==> src/rtl/seq_divider_if.sv <==
// seq_divider_if: start/operand request and result bundle for seq_divider.
// The requester drives through the master modport, the divider through slave.
interface seq_divider_if #(
  parameter int unsigned N = 4
) ();

  logic         start;
  logic [N-1:0] dividend;
  logic [N-1:0] divisor;
  logic         busy;
  logic         done;
  logic [N-1:0] quotient;
  logic [N-1:0] remainder;
  logic         div_by_zero;

  modport master (
    output start, dividend, divisor,
    input  busy, done, quotient, remainder, div_by_zero
  );

  modport slave (
    input  start, dividend, divisor,
    output busy, done, quotient, remainder, div_by_zero
  );

endinterface

==> src/rtl/seq_divider.sv <==
// seq_divider: multi-cycle restoring divider, one quotient bit per clock.
// Results are registered on entry to DONE and held until the next DONE.
// Optional macro SEQ_DIVIDER_SIGNED_EN: two's complement operands via
// magnitude pre-step and sign fix-up on entry to DONE (truncation toward zero).
module seq_divider #(
  parameter int unsigned N = 4
) (
  input logic          clk,
  input logic          rst,
  seq_divider_if.slave bus
);

  localparam int unsigned CW = $clog2(N);
  localparam logic [CW-1:0] LastCnt = CW'(N - 1);

  typedef enum logic [1:0] {StIdle, StRun, StDone} state_e;

  state_e        r_state, w_state_nxt;
  logic [CW-1:0] r_count;
  logic [N-1:0]  r_rem;        // partial remainder
  logic [N-1:0]  r_quo;        // dividend bits shift out MSB, quotient bits shift in LSB
  logic [N-1:0]  r_dvs;
  logic [N-1:0]  r_quotient;
  logic [N-1:0]  r_remainder;
  logic          r_dbz;

  logic          w_accept;
  logic          w_dvs_zero;
  logic [N-1:0]  w_dvd_mag;
  logic [N-1:0]  w_dvs_mag;
  logic [N:0]    w_shift;
  logic [N+1:0]  w_diff;
  logic          w_ge;
  logic [N-1:0]  w_rem_nxt;
  logic [N-1:0]  w_quo_nxt;
  logic [N-1:0]  w_quo_fin;
  logic [N-1:0]  w_rem_fin;

  assign w_accept   = (r_state == StIdle) && bus.start;
  assign w_dvs_zero = (bus.divisor == '0);

  // One restoring step: shift in next dividend bit, trial-subtract, keep on no borrow.
  assign w_shift   = {r_rem, r_quo[N-1]};
  assign w_diff    = {1'b0, w_shift} - {2'b00, r_dvs};
  assign w_ge      = ~w_diff[N+1];
  assign w_rem_nxt = N'(w_ge ? w_diff : {1'b0, w_shift});
  assign w_quo_nxt = {r_quo[N-2:0], w_ge};

`ifdef SEQ_DIVIDER_SIGNED_EN
  logic r_neg_q;
  logic r_neg_r;

  assign w_dvd_mag = bus.dividend[N-1] ? -bus.dividend : bus.dividend;
  assign w_dvs_mag = bus.divisor[N-1]  ? -bus.divisor  : bus.divisor;
  assign w_quo_fin = r_neg_q ? -w_quo_nxt : w_quo_nxt;
  assign w_rem_fin = r_neg_r ? -w_rem_nxt : w_rem_nxt;

  // Record operand signs on the accepted start; held through RUN.
  always_ff @(posedge clk or posedge rst) begin
    if (rst) begin
      r_neg_q <= 1'b0;
      r_neg_r <= 1'b0;
    end else if (w_accept) begin
      r_neg_q <= bus.dividend[N-1] ^ bus.divisor[N-1];
      r_neg_r <= bus.dividend[N-1];
    end
  end
`else
  assign w_dvd_mag = bus.dividend;
  assign w_dvs_mag = bus.divisor;
  assign w_quo_fin = w_quo_nxt;
  assign w_rem_fin = w_rem_nxt;
`endif

  // State register.
  always_ff @(posedge clk or posedge rst) begin
    if (rst) begin
      r_state <= StIdle;
    end else begin
      r_state <= w_state_nxt;
    end
  end

  // Next-state and handshake outputs.
  always_comb begin
    w_state_nxt = r_state;
    bus.busy    = 1'b0;
    bus.done    = 1'b0;
    case (r_state)
      StIdle: begin
        if (bus.start) begin
          w_state_nxt = w_dvs_zero ? StDone : StRun;
        end
      end
      StRun: begin
        bus.busy = 1'b1;
        if (r_count == '0) begin
          w_state_nxt = StDone;
        end
      end
      StDone: begin
        bus.done    = 1'b1;
        w_state_nxt = StIdle;
      end
      default: w_state_nxt = StIdle;
    endcase
  end

  // Working registers and result registers; results change only on entry to DONE.
  always_ff @(posedge clk or posedge rst) begin
    if (rst) begin
      r_count     <= '0;
      r_rem       <= '0;
      r_quo       <= '0;
      r_dvs       <= '0;
      r_quotient  <= '0;
      r_remainder <= '0;
      r_dbz       <= 1'b0;
    end else begin
      case (r_state)
        StIdle: begin
          if (bus.start) begin
            r_count <= LastCnt;
            r_rem   <= '0;
            r_quo   <= w_dvd_mag;
            r_dvs   <= w_dvs_mag;
            if (w_dvs_zero) begin
              r_quotient  <= '1;
              r_remainder <= bus.dividend;
              r_dbz       <= 1'b1;
            end else begin
              r_dbz <= 1'b0;
            end
          end
        end
        StRun: begin
          r_rem <= w_rem_nxt;
          r_quo <= w_quo_nxt;
          if (r_count == '0) begin
            r_quotient  <= w_quo_fin;
            r_remainder <= w_rem_fin;
          end else begin
            r_count <= r_count - CW'(1);
          end
        end
        default: ;
      endcase
    end
  end

  assign bus.quotient    = r_quotient;
  assign bus.remainder   = r_remainder;
  assign bus.div_by_zero = r_dbz;

endmodule

==> src/flat_wrapper.sv <==
// flat-port wrapper written by rule: the top's interface ports become plain ports
module seq_divider_flat 
#(
  parameter int unsigned N = 4
)
  (clk, rst, bus_start, bus_dividend, bus_divisor, bus_busy, bus_done, bus_quotient, bus_remainder, bus_div_by_zero);
  seq_divider_if #(.N(N)) bus_i ();
  input logic clk;
  input logic rst;
  input wire logic [$bits(bus_i.start)-1:0] bus_start;
  input wire logic [$bits(bus_i.dividend)-1:0] bus_dividend;
  input wire logic [$bits(bus_i.divisor)-1:0] bus_divisor;
  output wire logic [$bits(bus_i.busy)-1:0] bus_busy;
  output wire logic [$bits(bus_i.done)-1:0] bus_done;
  output wire logic [$bits(bus_i.quotient)-1:0] bus_quotient;
  output wire logic [$bits(bus_i.remainder)-1:0] bus_remainder;
  output wire logic [$bits(bus_i.div_by_zero)-1:0] bus_div_by_zero;
  assign bus_i.start = bus_start;
  assign bus_i.dividend = bus_dividend;
  assign bus_i.divisor = bus_divisor;
  assign bus_busy = bus_i.busy;
  assign bus_done = bus_i.done;
  assign bus_quotient = bus_i.quotient;
  assign bus_remainder = bus_i.remainder;
  assign bus_div_by_zero = bus_i.div_by_zero;
  seq_divider #(.N(N)) u_core (.clk(clk), .rst(rst), .bus(bus_i));
endmodule
==> config.mk <==
export PLATFORM = ihp-sg13g2
export DESIGN_NAME = seq_divider_flat
export DESIGN_NICKNAME = d
export VERILOG_FILES = /design/src/rtl/seq_divider_if.sv /design/src/rtl/seq_divider.sv /design/src/flat_wrapper.sv
export SDC_FILE = /design/constraint.sdc
export NUM_CORES = 1
export LEC_CHECK = 0
export ABC_AREA = 1
export ABC_CLOCK_PERIOD_IN_PS = 1100
export BUFFER_PORTS_ARGS = -buffer_cell sg13g2_buf_4
export CAP_MARGIN = 30
export CORE_MARGIN = 20
export CORE_UTILIZATION = 50
export DETAILED_ROUTE_END_ITERATION = 10
export PLACE_DENSITY = 0.75
export SYNTH_ARGS = -nofsm -noshare
export SYNTH_HDL_FRONTEND = slang
export SYNTH_SLANG_ARGS = --single-unit
==> constraint.sdc <==
create_clock -name clk -period 1.1 [get_ports clk]
set_input_delay 0 -clock clk [delete_from_list [all_inputs] [get_ports clk]]
set_output_delay 0 -clock clk [all_outputs]
set_load 0.03 [all_outputs]
==> metrics.md, run 1 <==
| Metric | Value |
|---|---|
| Area share of the largest cell type after synthesis | 0.5405 |
| Total wire length | 4364 µm |
| Antenna Cells | 0 |
| Metal2 Wirelength | 2345 µm |
| DIE WIDTH | 107.3 µm |
| Worst path top cell family by delay | simple AND/OR/NAND/NOR gates |
| Number of port buffers | 21 |
| Final setup vio count | 4 |
| Max Fclk | 0.8898 GHz |
| CTS sink cnt | 25 |
| Clk root buf | buf_2 |
| Area Growth Syn to Fin | 29.86% |
| Unique masters post-synth | 24 |
| Placed cell count | around 170 |
| Avg Cell Area, Syn | 16.07 µm² |
| Detailed Routing Iterations Pass 1 | 4 |
| Status | finished with violations |
| DR top layer | Metal4 |
| Total CTS buffers | 5 |
| Clock Latency Late Sink | 210 ps |
| Syn_nets | 152 |
| Starting Density | 0.5286 |
| H-tree depth | 2 |
| Critical Path Most Common Cell | nand2_2 |
| Yosys warns | 1 |
| DR DRC count | 0 |
| HPWL Detailed | 3182 µm |
| RSZ-0062 raised after global routing | yes |
| Share of cells above drive strength 1 | 0.2800 |
| Drt via density | 5.745 |
| Highest ir drop seen on vdd | 22.62 mV |
| GRT Overall Usage | 0.05627 |
| Tapcells | 0 |
| Die H | between 100 and 150 µm |
| Biggest area consumer among synthesized cells | dfrbpq_1 |
| Clock Tree Buf Depth | 2 |
| Initial DRC count | 112 |
| Final Hold Fails | 0 |
| Nets | between 200 and 250 |
| Average wire per standard cell | 21.82 µm |
| CTS tree | done |
| Crit-path max cell delay | 230 ps |
| Cells after synthesis | 141 |
| Filler cells | 218 |
| Setup crit end kind | flop |
| Post-route ant nets | 0 |
| Crit path DAT | around 1200 ps |
| Critical path type | reg -> reg |
| GPL Wtd Cong | 0.4965 |
| Max-slew violations | 0 |
| Fin cells | 200 |
| CP Buf/Inv Count | 2 |
| Total gr overflow | 0 |
| Slew margin rel. | 0.9143 |
| Die area | 0.01152 mm² |
| Worst slew pin tran | 215.0 ps |
| Crit share post-route | 1.022 |
| Max-fanout violation count | 0 |
| Ports | 22 |
| Crit path max fanout | 4 |
| Post-route minimum period | 1124 ps |
| Crit-path cells | inv_4 -> nor2_2 -> o21ai_1 -> nand2_2 -> nand2_2 -> nand2_2 -> nand2_2 -> nor2_2 -> nand2_2 -> nand2_2 -> inv_2 -> a21oi_2 |
| Metal4 WL | 216 µm |
| Largest net degree at the start of global routing | 9 |
| Min-delay worst type | in -> reg |
| Failing checks | setup timing |
| Leakage | between 100 and 150 nW |
| Std-Cell Rows | 17 |
| Layout Skew | 7.873 ps |
| Total power | 4.156 mW |
| MaxCap Viol Count | 0 |
| Pwr/cell area | 1412 mW/mm² |
| Core area | 0.004287 mm² |
| Vias in the first global route | 1165 |
| Seq cells post-synth | 25 |
| First-pass GRT wire length | ~6900 µm |
| Antenna violations before repair | 0 |
| CP Launch Type | flop |
| Sequential-to-total area share from yosys stat | 0.5405 |
| Crit path max-delay cell type | dfrbpq_2 |
| Cell area after synthesis | 0.002266 mm² |
| Worst setup margin | -23.89 ps |
| Worst slack, placed | -14.36 ps |
| WP data required | 1190 ps |
| Clk slew on worst S/H paths | 80 ps |
| Via count | around 1100 |
| DR WL Metal3 | 1802 µm |
| Largest cells by area after synthesis | dfrbpq_1 54%, nand2_1 6.1%, o21ai_1 5.6%, a21oi_1 4.8%, nand2_2 3.8% |
## path summary, 6_finish.rpt
path	startpoint	to	slack (ps)	cells past startpoint
worst max-delay path	u_core.r_dvs[0]$_DFFE_PP0P_	u_core.bus.remainder[1]$_DFFE_PP0P_	-20	12
worst min-delay path	bus_dividend[3]	u_core.r_quo[3]$_DFFE_PP0P_	20	3
worst max register to register	u_core.r_dvs[0]$_DFFE_PP0P_	u_core.bus.remainder[1]$_DFFE_PP0P_	-20	12
worst min register to register	u_core.bus.remainder[3]$_DFFE_PP0P_	u_core.bus.remainder[3]$_DFFE_PP0P_	320	2
max in group asynchronous	rst	u_core.bus.remainder[2]$_DFFE_PP0P_	670	3
min in group asynchronous	rst	u_core.r_state[0]$_DFFE_PP0P_	140	2
## cell usage in the layout (no fill, tap or decap), types with 6 or more instances in the layout
cell      netlist  routed
nand3_1         6       6
a21oi_1        12      11
inv_1          15      18
nor2_1          9       8
dfrbpq_1       25      21
buf_1           1      25
buf_4           1      22
nand2_2         8      11
o21ai_1        14      14
nand2_1        19      16
## layout make-up
| type | instances | area (µm²) | share of cell area |
|---|---|---|---|
| clock inverter | 3 | 16.33 | 0.005549 |
| inverter | 20 | 128.8 | 0.04377 |
| multi-input combinational | 94 | 914.5 | 0.3107 |
| clock buffer | 5 | 45.36 | 0.01541 |
| timing repair buffer | 53 | 606.0 | 0.2059 |
| sequential | 25 | 1232 | 0.4186 |
## flip-flops by register name, indices dropped and copies added, names as in the netlist
signal                  flops
u_core.r_quo                4
u_core.bus.remainder        4
u_core.r_state              2
u_core.r_dvs                4
u_core.r_count              2
u_core.bus.quotient         4
u_core.r_rem                4
u_core.bus.div_by_zero      1
## worst register-to-register path, stage by stage (launching register included)
cell      delay (ps)
dfrbpq_2         230
inv_4             30
nor2_2            60
o21ai_1          100
nand2_2           60
nand2_2           50
nand2_2           50
nand2_2           80
nor2_2           140
nand2_2           90
nand2_2           40
inv_2             40
a21oi_2           50
## per-stage QoR
step                        util  setup TNS, ps  area (µm²)  hold WS [ps]
final                     0.6864         -68.50        2943         22.97
after global routing      0.6864         -823.7        2943         26.71
after CTS                 0.6623              0        2840         18.09
after detailed placement  0.6170         -17.44        2645         174.1
after global placement    0.6170              0        2645         170.2
after floorplan                -              0        2266         99.39
## metal layers
layer   track usage  vias to the layer above
Metal5            0                        -
Metal1            -                      597
Metal4     0.003916                        0
Metal3      0.08130                       41
Metal2       0.1493                      511
## cells in the mapped netlist
cell type,instances
nand2b_1,1
o21ai_1,14
nand3b_1,1
a21oi_1,12
nand3_1,6
nor4_1,1
xor2_1,1
nor2_1,9
nor2b_1,4
inv_1,15
inv_2,3
buf_1,1
inv_4,2
a22oi_1,3
nand2_1,19
mux2_1,1
buf_4,1
xnor2_1,4
dfrbpq_1,25
nand2_2,8
nor2_2,4
nand4_1,1
a21o_1,3
a21oi_2,2
## kinds of logic after synthesis
group / count (synthesis) / synth area share
and+or+nand+nor: 54 / 0.2066
AOI/OAI and AO/OA: 34 / 0.1481
DFF: 25 / 0.5405
xor gates and xnor gates: 5 / 0.03203
buffers and inverters: 22 / 0.06486
muxes: 1 / 0.008007
## repair_timing
item	CTS	global route
hold buffers	5	0
pin swaps	2	9
setup endpoints to repair	5	10
resized for setup	5	8
hold endpoints to repair	5	0
setup buffers	5	9
## report_power, final
part | internal [mW] | total (mW) | switching (mW)
registers | 1.82 | 2.00 | 0.172
clock network | 0.0999 | 0.300 | 0.200
logic | 0.797 | 1.86 | 1.06
total | 2.72 | 4.16 | 1.43
No activity file was read; power rests on OpenSTA's default activity.
==> inputs of run 2 (changes only) <==
--- a/config.mk
+++ b/config.mk
@@ -12,7 +12,7 @@
 export CORE_MARGIN = 20
 export CORE_UTILIZATION = 50
 export DETAILED_ROUTE_END_ITERATION = 10
-export PLACE_DENSITY = 0.75
+export PLACE_DENSITY = 0.76
 export SYNTH_ARGS = -nofsm -noshare
 export SYNTH_HDL_FRONTEND = slang
 export SYNTH_SLANG_ARGS = --single-unit
==> run 2 against run 1 <==
Against the previous run:
- the run still ends with setup timing unresolved
- first-iteration DRC count decreased by 30%
- non-clock buffer count down 2
- combinational power barely moved
- routed wire length decreased by 5.7%
- register-to-register slack worse by 30 ps
- cell count down 1.0%
- clock skew up 2.3 ps
- via count shrank 1.6%
- power decreased by 0.57%
- hold slack got worse by 21 ps
- global-route usage decreased by 0.45 points
- critical path type unchanged
- largest cell class unchanged
- highest routed layer unchanged
==> metrics.md, run 2 (same netlist as run 1, synthesis figures left out) <==
| Metric | Value |
|---|---|
| Status | finished with violations |
| Failing checks | setup timing |
| Core area | 0.004287 mm² (unchanged) |
| Clock Tree Buf Depth | 2 (unchanged) |
| Critical path type | reg -> reg |
| Starting Density | 0.5286 (unchanged) |
| CTS sink cnt | 25 (unchanged) |
| Die H | 107.3 µm (unchanged) |
| Slew margin rel. | 0.9094 (-0.004906) |
| Most frequent cells in the layout | 22 x buf_4, 21 x buf_1, 21 x dfrbpq_1 |
| Worst slew pin tran | 227.3 ps (+12.30 ps) |
| Max Fclk | 0.8684 GHz (-2.4%) |
| Filler cells | 209 (-4.1%) |
| Drt via density | 5.712 (-0.57%) |
| GPL Wtd Cong | 0.5089 (+2.5%) |
| Antenna Cells | 0 (unchanged) |
| DIE WIDTH | 107.3 µm (unchanged) |
| Area Growth Syn to Fin | 28.90% |
| DR DRC count | 0 (unchanged) |
| CP Buf/Inv Count | 1 (-1) |
| Initial DRC count | 78 (-30%) |
| Average wire per standard cell | 20.78 µm (-4.8%) |
| Post-route ant nets | 0 (unchanged) |
| Number of port buffers | 21 (unchanged) |
| Crit-path cells | inv_4 -> nor2_2 -> o21ai_1 -> nand2_2 -> nand2_2 -> nand2_2 -> nand2_2 -> nor2_2 -> nand2_2 -> nand3_1 -> nor2b_1 |
| Crit path DAT | 1240 ps (+30 ps) |
| Pwr/cell area | 1414 mW/mm² (+0.17%) |
| Tapcells | 0 (unchanged) |
| Total CTS buffers | 5 (unchanged) |
| Crit path max-delay cell type | dfrbpq_2 |
| Share of cells above drive strength 1 | 0.3131 (+0.03313) |
| Layout Cell Area excl Fill | 0.002921 mm² (-0.74%) |
| Layout Skew | 10.20 ps (+2.329 ps) |
| Nets | 208 (-0.95%) |
| Max-fanout violation count | 0 (unchanged) |
| Most common cell after layout, fill and taps aside | buf_4 |
| Critical Path Most Common Cell | nand2_2 |
| WP data required | 1190 ps (about the same) |
| H-tree depth | 2 (unchanged) |
| Die area | 0.01152 mm² (unchanged) |
| Leakage | 105.9 nW (+3.8%) |
| CTS tree | done |
| Vias in the first global route | 1076 (-7.6%) |
| Post-route minimum period | 1151 ps (+27.61 ps) |
| Crit path max fanout | 4 (unchanged) |
| Std-Cell Rows | 17 (unchanged) |
| MaxCap Viol Count | 0 (unchanged) |
| Min-delay worst type | in -> reg |
| Total wire length | 4114 µm (-5.7%) |
| HPWL Detailed | 3003 µm (-5.6%) |
| Clk root buf | buf_2 |
| Detailed Routing Iterations Pass 1 | 4 (unchanged) |
| Largest net degree at the start of global routing | 9 (unchanged) |
| Max-slew violations | 0 (unchanged) |
| Setup crit end kind | flop |
| Crit share post-route | 1.047 (+0.02510) |
| Final setup vio count | 4 (unchanged) |
| Antenna violations before repair | 0 (unchanged) |
| Final Hold Fails | 0 (unchanged) |
| Total power | 4.132 mW (-0.57%) |
| Via count | 1131 (-1.6%) |
| Ports | 22 (unchanged) |
| GRT Overall Usage | 0.05178 (-0.004486) |
| Highest ir drop seen on vdd | 12.64 mV (-44%) |
| Worst setup margin | -51.50 ps (-27.61 ps) |
| Hold Crit Start | bus_dividend[0] |
| Crit-path max cell delay | 220 ps (about the same) |
| Clock Latency Late Sink | 210 ps (about the same) |
| CP Launch Type | flop |
| Crit path from | u_core.r_dvs[0]$_DFFE_PP0P_ |
| Total gr overflow | 0 (unchanged) |
| Worst path top cell family by delay | simple AND/OR/NAND/NOR gates |
| RSZ-0062 raised after global routing | yes |
| R2R Path Start | u_core.r_dvs[0]$_DFFE_PP0P_ |
| First-pass GRT wire length | 6343 µm (-7.8%) |
| Clk slew on worst S/H paths | 80 ps (about the same) |
| DP Area | 0.002662 mm² (+0.62%) |
-- run 2: cell types whose count changed in the layout (fill, tap and decap cells not counted), sizes merged --
cell and change:
dlygate4sd3 -1, buf -1
-- run 2: report_power, final --
group	total, mW	internal [mW]	switching [mW]
Combinational	1.84	0.793	1.05
Clock	0.297	0.0998	0.197
Sequential	2.00	1.83	0.171
Total	4.13	2.72	1.41
-- run 2: area by class of cell --
class / instances / area (µm²) / share of cell area
Sequential cell: 25 / 1232 / 0.4217
Multi-Input combinational cell: 94 / 925.3 / 0.3168
Timing Repair Buffer: 51 / 573.4 / 0.1963
Inverter: 20 / 128.8 / 0.04410
Clock buffer: 5 / 45.36 / 0.01553
Clock inverter: 3 / 16.33 / 0.005590
-- run 2: stage by stage --
step                      hold slack, ps  cells  utilization  TNS [ps]  setup WS [ps]
final                              2.446    198       0.6813    -127.3         -51.50
after detailed placement           175.7    174       0.6208    -3.483         -3.483
after CTS                          2.452    188       0.6559         0          9.755
after floorplan                    99.39    141            -         0          100.2
after global placement             170.4    174       0.6208         0          53.86
after global routing               4.532    198       0.6813    -893.1         -135.6
-- run 2: worst paths after layout --
check                           depth (start not counted)  slack (ps)                                   to
worst min-delay path                                    3           2  u_core.bus.remainder[0]$_DFFE_PP0P_
worst min register to register                          2         320   u_core.bus.quotient[0]$_DFFE_PP0P_
max in group asynchronous                               4         670          u_core.r_dvs[0]$_DFFE_PP0P_
min in group asynchronous                               2          90   u_core.bus.quotient[2]$_DFFE_PP0P_
worst max register to register                         11         -50  u_core.bus.remainder[2]$_DFFE_PP0P_
worst max-delay path                                   11         -50  u_core.bus.remainder[2]$_DFFE_PP0P_
-- run 2: timing repair --
item,in CTS,in global routing
resized for setup,3,11
hold endpoints to repair,4,0
pin swaps,2,8
hold buffers,4,0
endpoints found under the setup margin,5,11
setup buffers,2,10
-- run 2: worst reg2reg max path, stage delays in order (launching register included) --
cell      delay, ps
dfrbpq_2        220
inv_4            30
nor2_2           60
o21ai_1         110
nand2_2          60
nand2_2          50
nand2_2          50
nand2_2          90
nor2_2          140
nand2_2          80
nand3_1          50
nor2b_1         100
-- run 2: metal layers --
layer	global-route usage	routed length (µm)	vias to the layer above
Metal1	-	-	590
Metal2	0.1301	2174	505
Metal3	0.08293	1747	36
Metal4	0	192	0
Metal5	0	0	-
==> inputs of run 3 (changes only) <==
--- a/config.mk
+++ b/config.mk
@@ -9,7 +9,7 @@
 export ABC_CLOCK_PERIOD_IN_PS = 1100
 export BUFFER_PORTS_ARGS = -buffer_cell sg13g2_buf_4
 export CAP_MARGIN = 30
-export CORE_MARGIN = 20
+export CORE_MARGIN = 30
 export CORE_UTILIZATION = 50
 export DETAILED_ROUTE_END_ITERATION = 10
 export PLACE_DENSITY = 0.76
==> run 3 against run 2 <==
Against the previous run:
- the run still ends with setup timing unresolved
- via count increased by 3.1%
- critical endpoint is now u_core.r_dvs[1]$_DFFE_PP0P_
- sequential cell count unchanged
- clock skew down 2.1 ps
- hold slack better by 16 ps
- sequential power is essentially flat
- critical path depth increased by 1
- routed wire length grew 14%
- worst setup slack improved by 27 ps
- register-to-register slack better by 30 ps
==> metrics.md, run 3 (same netlist as run 1, synthesis figures left out) <==
| Metric | Value |
|---|---|
| Status | finished with violations |
| Failing checks | setup timing |
| Core area | 0.004287 mm² (unchanged) |
| Starting Density | 0.5286 (unchanged) |
| Placed cell count | 175 (+0.57%) |
| Slew margin rel. | 0.8904 (-0.01898) |
| Ports | 22 (unchanged) |
| Average wire per standard cell | 22.08 µm (+6.3%) |
| Worst setup margin | -24.18 ps (+27.32 ps) |
| Max-slew violations | 0 (unchanged) |
| WP data required | 1190 ps (about the same) |
| Drt via density | 5.500 (-3.7%) |
| CTS tree | done |
| Pwr/cell area | 1409 mW/mm² (-0.35%) |
| Post-route minimum period | 1124 ps (-27.32 ps) |
| GRT Overall Usage | 0.04205 (-0.009729) |
| Via count | 1166 (+3.1%) |
| Min-delay worst type | in -> reg |
| MaxCap Viol Count | 0 (unchanged) |
| Worst hold margin | 18.00 ps (+15.56 ps) |
| Final setup vio count | 1 (-3) |
| Total gr overflow | 0 (unchanged) |
| DR DRC count | 0 (unchanged) |
| Crit share post-route | 1.022 (-0.02483) |
| Layout Skew | 8.136 ps (-2.066 ps) |
| Clk slew on worst S/H paths | 80 ps (about the same) |
| Die H | 127.3 µm (+19%) |
| Worst slew pin tran | 274.9 ps (+47.59 ps) |
| Nets | 222 (+6.7%) |
| Tapcells | 0 (unchanged) |
| Antenna Cells | 0 (unchanged) |
| Fin cells | 212 (+7.1%) |
| Leakage | 102.9 nW (-2.8%) |
| H-tree depth | 2 (unchanged) |
| Max-fanout violation count | 0 (unchanged) |
| Clk root buf | buf_2 |
| GPL Wtd Cong | 0.4974 (-2.3%) |
| Crit path DAT | 1220 ps (-20 ps) |
| Initial DRC count | 80 (+2.6%) |
| Share of cells above drive strength 1 | 0.2783 (-0.03483) |
| Max Fclk | 0.8895 GHz (+2.4%) |
| HPWL Detailed | 3482 µm (+16%) |
| Highest ir drop seen on vdd | 13.67 mV (+8.1%) |
| Detailed Routing Iterations Pass 1 | 4 (unchanged) |
| Utilization after layout | 0.7046 (+0.02328) |
| Largest net degree at the start of global routing | 9 (unchanged) |
| Die area | 0.01621 mm² (+41%) |
| Most common cell after layout, fill and taps aside | buf_1 |
| Std-Cell Rows | 17 (unchanged) |
| CP Launch Type | flop |
| Setup crit end kind | flop |
| Post-route ant nets | 0 (unchanged) |
| CTS sink cnt | 25 (unchanged) |
| Crit path max fanout | 3 (-1) |
| Total wire length | 4681 µm (+14%) |
| RSZ-0062 raised after global routing | yes |
| Most frequent cells in the layout | 36 x buf_1, 21 x buf_4, 21 x dfrbpq_1 |
| Area Growth Syn to Fin | 33.31% |
| Vias in the first global route | 1188 (+10%) |
| DIE WIDTH | 127.3 µm (+19%) |
| Critical path type | reg -> reg |
| Clock Tree Buf Depth | 2 (unchanged) |
| Antenna violations before repair | 0 (unchanged) |
| Total CTS buffers | 5 (unchanged) |
| First-pass GRT wire length | 7437 µm (+17%) |
| Final Hold Fails | 0 (unchanged) |
| Number of port buffers | 21 (unchanged) |
| Clock Latency Late Sink | 210 ps (about the same) |
[run 3: worst paths after layout]
| check | cells after the start | slack, ps | end | start |
|---|---|---|---|---|
| min reg2reg | 2 | 320 | u_core.bus.div_by_zero$_DFFE_PP0P_ | u_core.bus.div_by_zero$_DFFE_PP0P_ |
| min in group asynchronous | 2 | 50 | u_core.r_quo[1]$_DFFE_PP0P_ | rst |
| min | 3 | 20 | u_core.r_quo[3]$_DFFE_PP0P_ | bus_dividend[3] |
| max in group asynchronous | 3 | 750 | u_core.bus.remainder[2]$_DFFE_PP0P_ | rst |
| max | 12 | -20 | u_core.r_dvs[1]$_DFFE_PP0P_ | u_core.r_dvs[1]$_DFFE_PP0P_ |
| max reg2reg | 12 | -20 | u_core.r_dvs[1]$_DFFE_PP0P_ | u_core.r_dvs[1]$_DFFE_PP0P_ |
[run 3: stage by stage]
step / instance area, µm² / TNS (ps) / setup slack [ps] / power [mW]
after floorplan: 2266 / 0 / 100.2 / 3.090
after CTS: 2921 / -1.849 / -1.849 / 4.112
after global routing: 3021 / -678.1 / -102.6 / 4.543
final: 3021 / -24.18 / -24.18 / 4.258
after global placement: 2660 / 0 / 35.36 / 3.615
after detailed placement: 2660 / 0 / 0.05917 / 3.668
[run 3: per-layer routing]
metal	up-vias	wire (µm)	global-route usage
Metal5	-	0	0
Metal4	0	195	0.002004
Metal3	41	1924	0.06303
Metal2	509	2562	0.1085
Metal1	616	-	-
[run 3: report_power, final]
part | switching (mW) | total, mW | internal [mW]
combinational | 1.12 | 1.97 | 0.850
sequential | 0.169 | 1.99 | 1.82
clock | 0.198 | 0.297 | 0.0998
[run 3: repair_timing]
action,4_1_cts,5_1_grt
hold endpoints to repair,4,1
pin swaps,3,10
hold buffers,4,1
endpoints found under the setup margin,4,12
setup buffers,17,10
resized for setup,5,9
[run 3: cell type report]
cell class,count,area [µm²]
multi-input combinational,94,923.5
fill,185,1266
clock buffer,5,45.36
clock inverter,3,16.33
inverter,20,128.8
timing repair buffer,65,675.0
sequential,25,1232
[run 3: critical path, stage by stage (launching register included)]
cell,delay [ps]
dfrbpq_2,220
inv_4,30
buf_1,60
buf_1,60
buf_1,60
buf_1,60
buf_1,70
buf_1,70
buf_1,80
buf_2,80
buf_1,70
buf_1,70
o21ai_1,70
